### config.mk
export PLATFORM = asap7
export DESIGN_NAME = seq_div
export DESIGN_NICKNAME = d
export VERILOG_FILES = /design/src/rtl/seq_div_pkg.sv /design/src/rtl/div_step.sv /design/src/rtl/seq_div.sv
export SDC_FILE = /design/constraint.sdc
export NUM_CORES = 1
export LEC_CHECK = 0
export BUFFER_PORTS_ARGS = -buffer_cell BUFx2_ASAP7_75t_R
export CORE_MARGIN = 1
export CORE_UTILIZATION = 63
export CORNER = TC
export CTS_CLUSTER_SIZE = 40
export DETAILED_ROUTE_END_ITERATION = 8
export PLACE_DENSITY_LB_ADDON = 0.1
export SETUP_SLACK_MARGIN = 15.0
export SYNTH_ARGS = -nofsm -noshare
export SYNTH_HDL_FRONTEND = slang
export SYNTH_HIERARCHICAL = 1
export SYNTH_MINIMUM_KEEP_SIZE = 0
export SYNTH_SLANG_ARGS = --single-unit
### constraint.sdc
# times in ps, capacitances in fF
create_clock -name clk -period 801 [get_ports clk]
set_clock_uncertainty 5 [all_clocks]
set_input_delay 200.25 -clock clk [delete_from_list [all_inputs] [get_ports clk]]
set_output_delay 200.25 -clock clk [all_outputs]
set_load 0.5 [all_outputs]
### src/rtl/seq_div_pkg.sv
// Shared definitions for the sequential restoring divider: default width,
// FSM state encoding and the saturated quotient constant.
package seq_div_pkg;

  localparam int unsigned DefaultDw = 16;

  // Quotient reported for divide-by-zero and overflow results.
  localparam logic [DefaultDw-1:0] QuotAllOnes = '1;

  typedef enum logic [1:0] {
    StIdle,
    StRun,
    StDone
  } state_e;

endpackage

### src/rtl/div_step.sv
// One restoring-division step: shift in a dividend bit, compare against the
// divisor and conditionally subtract.
module div_step #(
  parameter int unsigned DW = 16
) (
  input  logic [DW-1:0] rem_i,
  input  logic          bit_i,
  input  logic [DW-1:0] divisor_i,
  output logic [DW-1:0] rem_o,
  output logic          q_o
);

  logic [DW:0] r_ext;

  always_comb begin
    r_ext = {rem_i, bit_i};
    q_o   = (r_ext >= {1'b0, divisor_i});
    // rem_i < divisor guarantees the result fits in DW bits, so the low DW
    // bits of the subtraction are the whole answer.
    rem_o = q_o ? (r_ext[DW-1:0] - divisor_i) : r_ext[DW-1:0];
  end

endmodule

### src/rtl/seq_div.sv
// Sequential unsigned 2*DW / DW divider, one quotient bit per clock, with
// divide-by-zero and quotient-overflow detection up front.
module seq_div
  import seq_div_pkg::*;
#(
  parameter int unsigned DW = DefaultDw
) (
  input  logic            clk,
  input  logic            rst,
  input  logic            start,
  input  logic [2*DW-1:0] dividend,
  input  logic [DW-1:0]   divisor,
  output logic            busy,
  output logic            done,
  output logic [DW-1:0]   quotient,
  output logic [DW-1:0]   remainder,
  output logic            div_zero,
  output logic            ovf
);

  localparam int unsigned CntW = (DW > 1) ? $clog2(DW) : 1;
  localparam logic [DW-1:0] QuotOnes = {DW{QuotAllOnes[0]}};

  state_e          state_q, state_d;
  logic [DW-1:0]   dlo_q, dlo_d;
  logic [DW-1:0]   divisor_q, divisor_d;
  logic [DW-1:0]   rem_q, rem_d;
  logic [DW-1:0]   quot_q, quot_d;
  logic [CntW-1:0] cnt_q, cnt_d;
  logic            div_zero_q, div_zero_d;
  logic            ovf_q, ovf_d;

  logic [DW-1:0]   step_rem;
  logic            step_q;

  div_step #(
    .DW(DW)
  ) u_div_step (
    .rem_i    (rem_q),
    .bit_i    (dlo_q[cnt_q]),
    .divisor_i(divisor_q),
    .rem_o    (step_rem),
    .q_o      (step_q)
  );

  always_comb begin
    state_d    = state_q;
    dlo_d      = dlo_q;
    divisor_d  = divisor_q;
    rem_d      = rem_q;
    quot_d     = quot_q;
    cnt_d      = cnt_q;
    div_zero_d = div_zero_q;
    ovf_d      = ovf_q;

    unique case (state_q)
      StIdle: begin
        if (start) begin
          dlo_d      = dividend[DW-1:0];
          divisor_d  = divisor;
          quot_d     = '0;
          rem_d      = '0;
          cnt_d      = '0;
          div_zero_d = 1'b0;
          ovf_d      = 1'b0;
          if (divisor == '0) begin
            div_zero_d = 1'b1;
            quot_d     = QuotOnes;
            rem_d      = dividend[DW-1:0];
            state_d    = StDone;
          end else if (dividend[2*DW-1:DW] >= divisor) begin
            // Upper half already >= divisor: quotient would need DW+1 bits.
            ovf_d   = 1'b1;
            quot_d  = QuotOnes;
            state_d = StDone;
          end else begin
            rem_d   = dividend[2*DW-1:DW];
            cnt_d   = CntW'(DW - 1);
            state_d = StRun;
          end
        end
      end
      StRun: begin
        rem_d  = step_rem;
        quot_d = {quot_q[DW-2:0], step_q};
        if (cnt_q == '0) begin
          state_d = StDone;
        end else begin
          cnt_d = cnt_q - 1'b1;
        end
      end
      StDone: begin
        state_d = StIdle;
      end
      default: begin
        state_d = StIdle;
      end
    endcase
  end

  always_ff @(posedge clk or posedge rst) begin
    if (rst) begin
      state_q    <= StIdle;
      dlo_q      <= '0;
      divisor_q  <= '0;
      rem_q      <= '0;
      quot_q     <= '0;
      cnt_q      <= '0;
      div_zero_q <= 1'b0;
      ovf_q      <= 1'b0;
    end else begin
      state_q    <= state_d;
      dlo_q      <= dlo_d;
      divisor_q  <= divisor_d;
      rem_q      <= rem_d;
      quot_q     <= quot_d;
      cnt_q      <= cnt_d;
      div_zero_q <= div_zero_d;
      ovf_q      <= ovf_d;
    end
  end

  assign busy      = (state_q != StIdle);
  assign done      = (state_q == StDone);
  assign quotient  = quot_q;
  assign remainder = rem_q;
  assign div_zero  = div_zero_q;
  assign ovf       = ovf_q;

endmodule

### asap7_excerpts/config.mk
# Excerpt of asap7/config.mk
# The design's config.mk overrides what is set with ?=.
export DONT_USE_CELLS          = *x1p*_ASAP7* *xp*_ASAP7*
export DONT_USE_CELLS          += SDF* ICG*
export IO_PLACER_H             ?= M4
export IO_PLACER_V             ?= M5
export PLACE_DENSITY ?= 0.60
export MIN_ROUTING_LAYER       ?= M2
export MIN_CLK_ROUTING_LAYER   ?= M4
export MAX_ROUTING_LAYER       ?= M7
### asap7_excerpts/tech.lef
# Excerpt of asap7/lef/asap7_tech_1x_201209.lef
LAYER M1
  TYPE ROUTING ;
  DIRECTION VERTICAL ;
  PITCH 0.036 ;
  WIDTH 0.018 ;
END M1
LAYER M2
  TYPE ROUTING ;
  DIRECTION HORIZONTAL ;
  WIDTH 0.018 ;
  PITCH 0.045 0.036 ;
END M2
LAYER M3
  TYPE ROUTING ;
  DIRECTION VERTICAL ;
  PITCH 0.036 ;
  WIDTH 0.018 ;
END M3
LAYER M4
  TYPE ROUTING ;
  DIRECTION HORIZONTAL ;
  PITCH 0.048 ;
  WIDTH 0.024 ;
END M4
LAYER M5
  TYPE ROUTING ;
  DIRECTION VERTICAL ;
  PITCH 0.048 ;
  WIDTH 0.024 ;
END M5
LAYER M6
  TYPE ROUTING ;
  DIRECTION HORIZONTAL ;
  PITCH 0.064 ;
  WIDTH 0.032 ;
END M6
LAYER M7
  TYPE ROUTING ;
  DIRECTION VERTICAL ;
  PITCH 0.064 ;
  WIDTH 0.032 ;
  TYPE ROUTING ;
  DIRECTION VERTICAL ;
END M7
# Excerpt of asap7/lef/asap7sc7p5t_28_R_1x_220121a.lef
SITE asap7sc7p5t
  CLASS CORE ;
  SIZE 0.054 BY 0.270 ;
END asap7sc7p5t
### asap7_excerpts/setRC.tcl
# Excerpt of asap7/setRC.tcl
# Resistance in kohm and capacitance in fF, per um of wire. Final timing uses extracted values instead.
set_layer_rc -layer M2 -resistance 4.62311E-02 -capacitance 1.84542E-01
set_layer_rc -layer M3 -resistance 3.63251E-02 -capacitance 1.53955E-01
set_layer_rc -layer M4 -resistance 2.03083E-02 -capacitance 1.89434E-01
set_layer_rc -layer M5 -resistance 1.93005E-02 -capacitance 1.71593E-01
set_layer_rc -layer M6 -resistance 1.18619E-02 -capacitance 1.76146E-01
set_layer_rc -layer M7 -resistance 1.25311E-02 -capacitance 1.47030E-01
set_wire_rc -signal -resistance 3.23151E-02 -capacitance 1.73323E-01
set_wire_rc -clock -resistance 5.13971E-02 -capacitance 1.44549E-01
### asap7_excerpts/cells.lib
/* Parts of the Liberty data used for synthesis and timing (excerpt, values as in the source).
   Cells: for some kinds of gate, the type with the most instances after synthesis. Some cells of
   the worst setup path after layout are included. Delay tables are given for some arcs of that
   path. Where several tables fit an arc's edges, the slowest sets its delay; tables that set no
   delay on this path are left out. The other tables are samples, cut to their first index points.
   Units and nominal conditions, the same in each file, are given once. Everything else is left out.
   */
/* asap7/lib/NLDM/asap7sc7p5t_AO_RVT_TT_nldm_211120.lib.gz */
library (asap7sc7p5t_AO_RVT_TT_nldm_211120) {
  delay_model : table_lookup;
  capacitive_load_unit (1,ff);
  leakage_power_unit : "1pW";
  time_unit : "1ps";
  voltage_unit : "1V";
  nom_temperature : 25;
  nom_voltage : 0.7;
  operating_conditions (PVT_0P7V_25C) {
    process : 1;
    temperature : 25;
    voltage : 0.7;
  }
  lu_table_template (delay_template_7x7_x1) {
    variable_1 : input_net_transition;
    variable_2 : total_output_net_capacitance;
  }
  cell (AO221x1_ASAP7_75t_R) {
    area : 0.1458;
    pin (Y) {
      direction : output;
      function : "(A1 * A2) + (B1 * B2) + (C)";
      timing () {
        related_pin : "A2";
        timing_sense : positive_unate;
        timing_type : combinational;
        when : "(A1 * !B1 * !B2 * !C)";
        cell_rise (delay_template_7x7_x1) {
          index_1 ("5, 10, 20, 40, 80, 160, 320");
          index_2 ("0.72, 1.44, 2.88, 5.76, 11.52, 23.04, 46.08");
          values ( \
            "26.0873, 29.7626, 36.2013, 48.0317, 70.989, 116.519, 207.357", \
            "27.2643, 30.9588, 37.3846, 49.2155, 72.1581, 117.692, 208.536", \
            "29.5262, 33.2255, 39.6564, 51.4823, 74.4343, 119.968, 210.811", \
            "34.0803, 37.7603, 44.2008, 56.0471, 79.0061, 124.541, 215.382", \
            "41.2878, 45.0792, 51.6046, 63.5461, 86.6305, 132.14, 222.946", \
            "51.9029, 55.8934, 62.5869, 74.5565, 97.5206, 143.238, 234.17", \
            "66.6519, 70.9884, 77.9336, 90.0746, 113.171, 158.826, 249.971" \
          );
        }
      }
    }
    pin (A1) {
      direction : input;
      capacitance : 0.47191;
      rise_capacitance : 0.464921;
      fall_capacitance : 0.47191;
    }
    pin (A2) {
      direction : input;
      capacitance : 0.437606;
      rise_capacitance : 0.435392;
      fall_capacitance : 0.437606;
    }
    pin (B1) {
      direction : input;
      capacitance : 0.517836;
      rise_capacitance : 0.517645;
      fall_capacitance : 0.517836;
    }
    pin (B2) {
      direction : input;
      capacitance : 0.484954;
      rise_capacitance : 0.484954;
      fall_capacitance : 0.479405;
    }
    pin (C) {
      direction : input;
      capacitance : 0.481658;
      rise_capacitance : 0.475252;
      fall_capacitance : 0.481658;
    }
  }
}
/* asap7/lib/NLDM/asap7sc7p5t_INVBUF_RVT_TT_nldm_220122.lib.gz */
library (asap7sc7p5t_INVBUF_RVT_TT_nldm_211120) {
  cell (INVx1_ASAP7_75t_R) {
    area : 0.04374;
    leakage_power () {
      value : 51.1588;
    }
    pin (Y) {
      direction : output;
      function : "!A";
    }
    pin (A) {
      direction : input;
      capacitance : 0.619928;
      rise_capacitance : 0.619928;
      fall_capacitance : 0.619647;
    }
  }
}
/* asap7/lib/NLDM/asap7sc7p5t_OA_RVT_TT_nldm_211120.lib.gz */
library (asap7sc7p5t_OA_RVT_TT_nldm_211120) {
  lu_table_template (delay_template_7x7_x1) {
    variable_1 : input_net_transition;
    variable_2 : total_output_net_capacitance;
  }
  cell (OA211x2_ASAP7_75t_R) {
    area : 0.11664;
    pin (Y) {
      direction : output;
      function : "(A1 * B * C) + (A2 * B * C)";
      timing () {
        related_pin : "A2";
        timing_sense : positive_unate;
        timing_type : combinational;
        cell_fall (delay_template_7x7_x1) {
          index_1 ("5, 10, 20, 40, 80, 160, 320");
          index_2 ("1.44, 2.88, 5.76, 11.52, 23.04, 46.08, 92.16");
          values ( \
            "31.5578, 35.5282, 41.8861, 52.5695, 72.0952, 109.872, 184.95", \
            "32.887, 36.8456, 43.1907, 53.945, 73.4635, 111.245, 186.321", \
            "35.7935, 39.7477, 46.1009, 56.8596, 76.3913, 114.163, 189.254", \
            "42.454, 46.3592, 52.7151, 63.1819, 82.8913, 120.75, 195.743", \
            "53.2941, 57.3994, 63.9327, 74.7721, 94.315, 132.015, 206.982", \
            "68.507, 72.948, 79.8174, 90.9587, 110.754, 148.618, 223.711", \
            "90.3945, 95.163, 102.684, 114.278, 134.36, 172.45, 247.637" \
          );
        }
      }
    }
    pin (A1) {
      direction : input;
      capacitance : 0.488092;
      rise_capacitance : 0.483123;
      fall_capacitance : 0.488092;
    }
    pin (A2) {
      direction : input;
      capacitance : 0.516908;
      rise_capacitance : 0.516651;
      fall_capacitance : 0.516908;
    }
    pin (B) {
      direction : input;
      capacitance : 0.393812;
      rise_capacitance : 0.393812;
      fall_capacitance : 0.387549;
    }
    pin (C) {
      direction : input;
      capacitance : 0.404454;
      rise_capacitance : 0.404454;
      fall_capacitance : 0.395856;
    }
  }
}
/* asap7/lib/NLDM/asap7sc7p5t_SEQ_RVT_TT_nldm_220123.lib */
library (asap7sc7p5t_SEQ_RVT_TT_nldm_220123) {
  lu_table_template (delay_template_7x7) {
    variable_1 : input_net_transition;
    variable_2 : total_output_net_capacitance;
  }
  power_lut_template (passive_power_template_7x1) {
    variable_1 : input_transition_time;
  }
  cell (DFFASRHQNx1_ASAP7_75t_R) {
    area : 0.37908;
    leakage_power () {
      value : 288.555;
    }
    pin (QN) {
      direction : output;
      function : "IQN";
      timing () {
        related_pin : "CLK";
        timing_sense : non_unate;
        timing_type : rising_edge;
        cell_rise (delay_template_7x7) {
          index_1 ("5, 10, 20, 40, 80, 160, 320");
          index_2 ("0.72, 1.44, 2.88, 5.76, 11.52, 23.04, 46.08");
          values ( \
            "51.286, 56.4726, 65.0016, 79.1087, 103.387, 149.391, 240.437", \
            "53.0107, 58.1956, 66.7304, 80.8384, 105.117, 151.12, 242.151", \
            "56.3661, 61.5683, 70.0939, 84.197, 108.496, 154.343, 245.679", \
            "61.9452, 67.1315, 75.668, 89.7751, 114.05, 160.054, 251.087", \
            "69.8395, 75.034, 83.5705, 97.6775, 121.97, 167.944, 259.157", \
            "80.5917, 85.7686, 94.3048, 108.414, 132.658, 178.637, 269.669", \
            "94.6007, 99.7828, 108.309, 122.414, 146.703, 192.672, 283.54" \
          );
        }
      }
    }
    pin (CLK) {
      direction : input;
      capacitance : 0.462899;
      rise_capacitance : 0.462899;
      fall_capacitance : 0.461096;
      internal_power () {
        when : "(!D * !RESETN * !SETN * !QN)";
        rise_power (passive_power_template_7x1) {
          index_1 ("5, 10");
          values ( \
            "0.267014, 0.264108" \
          );
        }
      }
    }
    pin (D) {
      direction : input;
      capacitance : 0.561679;
      rise_capacitance : 0.561679;
      fall_capacitance : 0.558755;
    }
    pin (RESETN) {
      direction : input;
      capacitance : 0.73979;
      rise_capacitance : 0.73979;
      fall_capacitance : 0.737324;
    }
    pin (SETN) {
      direction : input;
      capacitance : 1.07945;
      rise_capacitance : 1.07724;
      fall_capacitance : 1.07945;
    }
    ff (IQN,IQNN) {
      clear : "!SETN";
      clocked_on : "CLK";
      next_state : "!D";
      preset : "!RESETN";
    }
  }
}
/* asap7/lib/NLDM/asap7sc7p5t_SIMPLE_RVT_TT_nldm_211120.lib.gz */
library (asap7sc7p5t_SIMPLE_RVT_TT_nldm_211120) {
  power_lut_template (power_template_7x7_x1) {
    variable_1 : input_transition_time;
    variable_2 : total_output_net_capacitance;
  }
  cell (NAND2x1_ASAP7_75t_R) {
    area : 0.08748;
    leakage_power () {
      value : 91.2355;
    }
    pin (Y) {
      direction : output;
      function : "(!A) + (!B)";
      internal_power () {
        related_pin : "B";
        rise_power (power_template_7x7_x1) {
          index_1 ("5, 10, 20");
          index_2 ("0.72, 1.44");
          values ( \
            "0.193895, 0.201608", \
            "0.186267, 0.19231", \
            "0.178721, 0.183319" \
          );
        }
      }
    }
    pin (A) {
      direction : input;
      capacitance : 0.990183;
      rise_capacitance : 0.990183;
      fall_capacitance : 0.953971;
    }
    pin (B) {
      direction : input;
      capacitance : 0.990331;
      rise_capacitance : 0.988843;
      fall_capacitance : 0.990331;
    }
  }
}
=== After elaboration in Yosys (flattened, before gate mapping) ===
Cells that the tools add are included.

* Add/subtract/negate cells: 2
* Order comparisons: 3
* Eq/ne operators: 5
* Multiplexer cells: 24
* Reductions and logical operators: 9

{| class="wikitable"
|+ Operators with widths
! cell !! number
|-
| two-way mux 16 bit || 7
|-
| case mux 16 bit (2 select lines) || 2
|-
| greater-or-equal comparator 17 x 16 -> 1 bit || 1
|-
| greater-or-equal comparator 16 bit || 1
|-
| logical NOT 16 bit || 1
|-
| two-way mux 4 bit || 4
|-
| subtractor 16 bit || 1
|-
| two-way mux 2 bit || 4
|-
| case mux 4 bit (2 select lines) || 1
|-
| != test 2 bit (second input constant) || 3
|-
| AND reduction 2 bit || 3
|-
| less-than comparator 4 x 5 -> 1 bit (second input constant) || 1
|-
| binary-select mux 1 bit (select 4 bit) || 1
|-
| logical NOT 4 bit || 1
|-
| two-way mux 1 bit || 4
|-
| case mux 2 bit (2 select lines) || 1
|-
| nonzero test 2 bit || 2
|-
| subtractor 4 x 1 -> 4 bit (second input constant) || 1
|-
| AND reduction 3 bit || 1
|-
| equality test 2 x 1 -> 1 bit (second input constant) || 1
|-
| equality test 2 bit (second input constant) || 1
|-
| logical NOT 2 bit || 1
|}

* Register bits: 72
* Input bits: 51
* Output and inout bits: 36
* Word-level logic and storage cells: 51

=== Depth between registers and ports, before layout ===
* Word-level depth: 5
* Depth in mapped cells: 18
* Gate-level depth less buffers: 17

=== Modules after synthesis ===
The synthesis kept the hierarchy.

{| class="wikitable"
|+ Modules (own cells, without submodules)
! module !! times used !! cells an instance !! area each (µm²) !! sequential area each (µm²)
|-
| seq_div || 1 || 419 || 60.551 || 27.294
|-
| div_step || 1 || 161 || 18.808 || 0.000
|}

=== Worst setup path before layout ===
Ideal clock, no wire load.

* Path type: reg-to-reg
* Start point: register cnt_q[0]
* End point: register rem_q[12] (netlist: remainder[12])
* Library setup time: 8.6 ps
* Arrival: 546.2 ps
* Data required time: 787.4 ps
* Slack: 241.2 ps
* Cell stages (with the launch flop): 19
* Buffers on the path: 1
* Period minus slack after synthesis: 559.8 ps
* Cells stage by stage: DFFASRHQNx1 -> BUFx2 -> OR2x2 -> OA211x2 -> OR3x1 -> OA211x2 -> NOR2x1 -> INVx1 -> AND2x2 -> FAx1 -> MAJx2 -> MAJx2 -> AOI221x1 -> OA31x2 -> XNOR2x2 -> AND2x2 -> XNOR2x2 -> AO221x1 -> OA22x2

* Word-level cells in the longest chain between the ends: 5
* Elaborated cells between the ends (all ways): 6
* Classes of those cells: 1 x add/sub; 1 x order compare; 4 x mux

{| class="wikitable"
|+ RTL lines
! item !! RTL line !! source
|-
| from (decl) || seq_div.sv:29 || <nowiki>logic [CntW-1:0] cnt_q, cnt_d;</nowiki>
|-
| from (signal assigned) || seq_div.sv:117 || <nowiki>cnt_q <= cnt_d;</nowiki>
|-
| binary-select mux 1 bit (select 4 bit) * || seq_div.sv:40 || <nowiki>.bit_i (dlo_q[cnt_q]),</nowiki>
|-
| two-way mux 1 bit (not written as such) * || seq_div.sv:40 ||
|-
| subtractor 16 bit or greater-or-equal comparator 17 x 16 -> 1 bit (tied branches) || div_step.sv:20, div_step.sv:17 ||
|-
| two-way mux 16 bit * || div_step.sv:20 || <nowiki>rem_o = q_o ? (r_ext[DW-1:0] - divisor_i) : r_ext[DW-1:0];</nowiki>
|-
| via step_rem[12] || seq_div.sv:33 || <nowiki>logic [DW-1:0] step_rem;</nowiki>
|-
| case mux 16 bit (2 select lines) * || seq_div.sv:56 || <nowiki>unique case (state_q)</nowiki>
|-
| to (signal assigned) || seq_div.sv:115 || <nowiki>rem_q <= rem_d;</nowiki>
|-
| to (decl) || seq_div.sv:27 || <nowiki>logic [DW-1:0] rem_q, rem_d;</nowiki>
|}

The timed path passes the listed nets; every way through them passes the cells marked *. The select of a mux whose other input is x is not followed.
A chain may end at the register's enable or synchronous reset.

=== Final worst setup path ===
* Start point: register cnt_q[0]
* End point: register rem_q[14] (netlist: remainder[14])

* Word-level cells in the longest chain between the ends: 5
* Elaborated cells between the ends (all ways): 6
* Classes of those cells: 1 x add/sub; 1 x order compare; 4 x mux

{| class="wikitable"
|+ RTL lines
! item !! RTL line !! source
|-
| binary-select mux 1 bit (select 4 bit) || seq_div.sv:40 ||
|-
| two-way mux 1 bit (not written as such) || seq_div.sv:40 ||
|-
| greater-or-equal comparator 17 x 16 -> 1 bit || div_step.sv:17 || <nowiki>q_o = (r_ext >= {1'b0, divisor_i});</nowiki>
|-
| via step_q || seq_div.sv:34 || <nowiki>logic step_q;</nowiki>
|-
| two-way mux 16 bit || div_step.sv:20 ||
|-
| via step_rem[14] || seq_div.sv:33 ||
|-
| case mux 16 bit (2 select lines) || seq_div.sv:56 ||
|}

The timed path passes the listed nets, and every way through them passes these cells. The select of a mux whose other input is x is not followed.

=== Cells and area after synthesis, for the excerpt's cell types ===
{| class="wikitable"
|+ Cells by type
! cell type !! number !! total area (µm²)
|-
| INVx1 || 96 || 4.199
|-
| DFFASRHQNx1 || 72 || 27.294
|-
| NAND2x1 || 50 || 4.374
|-
| OA211x2 || 30 || 3.499
|-
| AO221x1 || 22 || 3.208
|-
| types not in the excerpt (43) || 310 || 36.785
|-
| total || 580 || 79.359
|}

=== Slew, load and delay along the final worst setup path ===
With extracted wires. A load is pins plus wire; the timer also models wire resistance, so a delay can differ from the table's value at that load.

* Path type: reg-to-reg
* Clock arrival at the launching flip-flop: 63.0 ps

{| class="wikitable"
|+ Arcs
! cell type !! arc !! edges !! wire delay to the input (ps) !! input transition (ps) !! load (fF) !! cell delay (ps) !! arrival at the output (ps)
|-
| DFFASRHQNx1 || CLK->QN || rise->rise || 0.0 || 25.3 || 8.25 || 95.7 || 158.7
|-
| INVx1 || A->Y || rise->fall || 1.2 || 87.4 || 3.85 || 39.0 || 199.0
|-
| OA211x2 || A2->Y || fall->fall || 0.2 || 46.9 || 0.62 || 42.1 || 241.3
|-
| OR3x1 || B->Y || fall->fall || 0.0 || 13.2 || 0.63 || 28.9 || 270.2
|-
| OA211x2 || B->Y || fall->fall || 0.1 || 11.2 || 1.31 || 36.8 || 307.1
|-
| NOR2x1 || B->Y || fall->rise || 0.2 || 14.9 || 0.98 || 12.1 || 319.4
|-
| INVx1 || A->Y || rise->fall || 0.1 || 14.6 || 2.97 || 16.5 || 336.0
|-
| AOI22x1 || B1->Y || fall->rise || 0.5 || 23.8 || 1.73 || 21.5 || 358.0
|-
| OA21x2 || A1->Y || rise->rise || 0.2 || 31.3 || 2.66 || 32.0 || 390.1
|-
| AO21x2 || A2->Y || rise->rise || 0.3 || 17.8 || 3.55 || 29.3 || 419.7
|-
| AO21x2 || A2->Y || rise->rise || 0.1 || 21.3 || 2.42 || 27.6 || 447.5
|-
| AOI221x1 || A1->Y || rise->fall || 0.3 || 16.5 || 3.04 || 32.9 || 480.7
|-
| INVx3 || A->Y || fall->rise || 0.2 || 51.1 || 22.79 || 49.5 || 530.5
|-
| AND4x1 || A->Y || rise->rise || 2.5 || 79.2 || 1.68 || 47.7 || 580.7
|-
| XOR2x1 || B->Y || rise->rise || 0.1 || 24.2 || 0.70 || 23.1 || 603.9
|-
| AO221x1 || A2->Y || rise->rise || 0.1 || 19.1 || 0.70 || 29.2 || 633.2
|-
| OA22x2 || B1->Y || rise->rise || 0.1 || 16.1 || 0.66 || 23.1 || 656.4
|}

* Arrival: 656.5 ps
* Data required time: 840.9 ps
* Slack: 184.4 ps

==> impl_metrics.yaml <==
setup_path:
  path_cells: "INVx1 -> OA211x2 -> OR3x1 -> OA211x2 -> NOR2x1 -> INVx1 -> AOI22x1 -> OA21x2 -> AO21x2 -> AO21x2 -> AOI221x1 -> INVx3 -> AND4x1 -> XOR2x1 -> AO221x1 -> OA22x2"
  crit_buf_inv: 3
  crit_type: "reg -> reg"
  cp.required_ps: 841
  cpPeakStageDelay_ps: 96
  crit_arrival_ps: 656
  worst_r2r_path_depth: 16
  cp-start-kind: "flop"
  crit_fanout: 16
  end_kind: "flop"
  crit_cells: 16
  critPathSlowestCell: "DFFASRHQNx1"
  critical_path.top_delay_family: "compound AO/OA/AOI/OAI gates"
floorplan:
  start_util: 0.6413
  coreArea_sq_um: 123.7
  core.rowCount: 41
  dieArea_sq_um: 174.8
  fp.dieH_um: 13.22
  die_w_um: 13.22
  pin_count: 87
detailed_routing:
  drc: 0
  vias: 5939
  viasPerCell: 7.341
  routedWlPerCell_um: 2.023
  postRouteAntennaNets: 0
  finalWirelength_mm: 1.637
  drtIter0Drc: 185
  first_pass_iters: 4
synthesis:
  ys_seq_area_frac: 0.3439
  synth_compound_gate_area_share: 0.3107
  synth_comb_area_leader: "compound AO/OA/AOI/OAI gates"
  yosys_warnings: 33
  async_flop_share: 1.000
  synth_xor_area_frac: 0.09094
  synthCells: 580
  synth_seq_cells: 72
  ys_types: 48
  syn_area_per_cell_sq_um: 0.1368
  synth_ff_type: "DFFASRHQNx1"
  synth_area_sq_um: 79.36
  synth_adder_area_share: 0.01415
  synthSimpleGateAreaFrac: 0.1521
clock_tree:
  cts-resized-gates: 0
  tritoncts: "done"
  cts.clk_slew.worst_paths_ps: 25
  clk_latency_ps: 64
  cts_inserted_buffers: 9
  htree_levels: 3
  cts_root_buf: "BUFx4"
  hold_buffers: 0
  clock_sinks: 72
  post-cts-setup-buffers: 0
  cts_buffer_depth: 2
pwr:
  combPwrFrac: 0.688
  power_switching_w: 0.0004003
  intPower_w: 0.0005739
  power_density_nw_per_um2: 10760
  switching_share: 0.4109
  ir_drop_v: 0.005854
  power_frac_seq: 0.233
  clkPwrFrac: 0.079
  power.leakage_nw: 57.53
layout:
  mostFrequentLayoutCells: "INVx1 (95), BUFx2 (87), DFFASRHQNx1 (72), TIEHIx1 (72), NAND2x1 (50)"
  fin_nets: 774
  syn_to_final_growth_pct: 14.07
  layout-drive-gt1-share: 0.3961
  layout_commonest_cell: "INVx1"
  diodes: 0
global_routing:
  grt_max_degree: 73
  grt_pass1_vias: 5428
  grt-ovfl-total: 0
  grt.total_usage: 0.1150
  grt_pass1_wl_mm: 2.628
sta:
  tightest_slew_ps: 212.6
  rsz0062_at_grt: "false"
  setup-violations-final: 0
  slew_headroom: 0.3355
  hold_viol: 0
  min_period_ps: 616.6
  holdWs_ps: 52.16
  slew_violations: 0
  setup_tns_ps: 0
  period_share: 0.7698
  max_freq_mhz: 1622
run_status:
  outcome: "completed"
placement:
  hpwl_mm: 1.286
  place.gp.congestion: 0.5934
  portBuffers: 86
run:
  timing.max_cap.violations: 0
hold_path:
  hp-class: "reg -> reg"
  hold_depth: 1
## cells in the mapped netlist, types with 2 or more instances
cell type    count  area (sq um)
AO21x1          39         3.412
OR4x1            3        0.3062
NAND2x1         50         4.374
MAJx2            7        0.9185
OAI22x1         22         3.208
NAND2x2          8         1.166
OR2x2            6        0.5249
BUFx12f          3        0.7873
OR5x1            2        0.2333
AO21x2           2        0.2041
XNOR2x1         10         1.750
OA21x2          41         4.184
AND2x2          27         2.362
INVx1           96         4.199
AO22x1           6        0.7873
DFFASRHQNx1     72         27.29
OAI21x1          4        0.4666
AO221x1         22         3.208
AOI221x1         2        0.4082
AND3x1          14         1.225
AOI22x1          2        0.2916
OA211x2         30         3.499
BUFx2           24         1.750
OA22x2          16         2.333
OA222x2          2        0.3499
AO31x2           3        0.6998
AO211x2          2        0.4666
XNOR2x2         32         5.132
AOI21x1          4        0.4666
NOR2x1           5        0.4374
OR3x1            7        0.6124
## flip-flops by register name, summed over array words and instances, names as in the netlist
signal,cells
divisor_q,16
cnt_q,4
dlo_q,16
state_q,2
ovf,1
remainder,16
div_zero,1
quotient,16
## logic make-up after synthesis
logic type | count (synthesis)
and+or+nand+nor | 128
other | 1
buffers and inverters | 126
adders and majority gates | 8
DFF | 72
xor gates and xnor gates | 44
AOI/OAI and AO/OA | 201
## worst paths after layout
path / to / startpoint / slack (ps)
worst min-delay path: ovf / ovf / 52
max in group asynchronous: divisor_q[1] / rst / 552
worst max register to register: remainder[14] / cnt_q[0] / 184
worst min register to register: ovf / ovf / 52
min in group asynchronous: quotient[0] / rst / 193
worst max-delay path: remainder[14] / cnt_q[0] / 184
## power groups by stage
stage | Combinational (W) | Sequential [W] | Clock, W
after floorplan | 0.000602 | 0.000222 | 0
after global placement | 0.000657 | 0.000230 | 0
after detailed placement | 0.000666 | 0.000231 | 0
after CTS | 0.000668 | 0.000227 | 0.0000770
after global routing | 0.000699 | 0.000230 | 0.0000804
final | 0.000670 | 0.000227 | 0.0000768
## cell type report
class                           count  area [sq um]
Timing Repair Buffer               88         6.444
Tap cell                           82         2.391
Multi-Input combinational cell    381         45.07
Fill cell                         687         33.21
Sequential cell                    72         27.29
Inverter                           98         4.345
Clock inverter                      3        0.2624
Clock buffer                       13         1.575
Tie cell                           72         3.149
## per-stage QoR
| stage | power [W] | setup slack [ps] | instance area [sq um] | utilization | cells |
|---|---|---|---|---|---|
| 2_1_floorplan | 0.0008244 | 241.2 | 82.46 | - | 651 |
| 3_3_place_gp | 0.0008871 | 208.9 | 88.69 | 0.7167 | 793 |
| 3_5_place_dp | 0.0008972 | 197.7 | 88.69 | 0.7167 | 793 |
| 5_1_grt | 0.001010 | 168.4 | 90.53 | 0.7316 | 809 |
| 6_report | 0.0009742 | 184.4 | 90.53 | 0.7316 | 809 |
| 4_1_cts | 0.0009727 | 191.3 | 90.53 | 0.7316 | 809 |
## worst reg2reg max path: stages, from the launching register on
cell         delay [ps]
DFFASRHQNx1          96
INVx1                40
OA211x2              42
OR3x1                29
OA211x2              37
NOR2x1               12
INVx1                17
AOI22x1              22
OA21x2               32
AO21x2               30
AO21x2               28
AOI221x1             33
INVx3                50
AND4x1               50
XOR2x1               23
AO221x1              29
OA22x2               23
## metal layers
metal  wire [um]  GRT usage
M6             0          0
M5            55    0.03538
M7             0          0
M3           849     0.2456
M2           578     0.2552
M4           154    0.02621
Note: power is estimated with default switching activity, not from simulation.
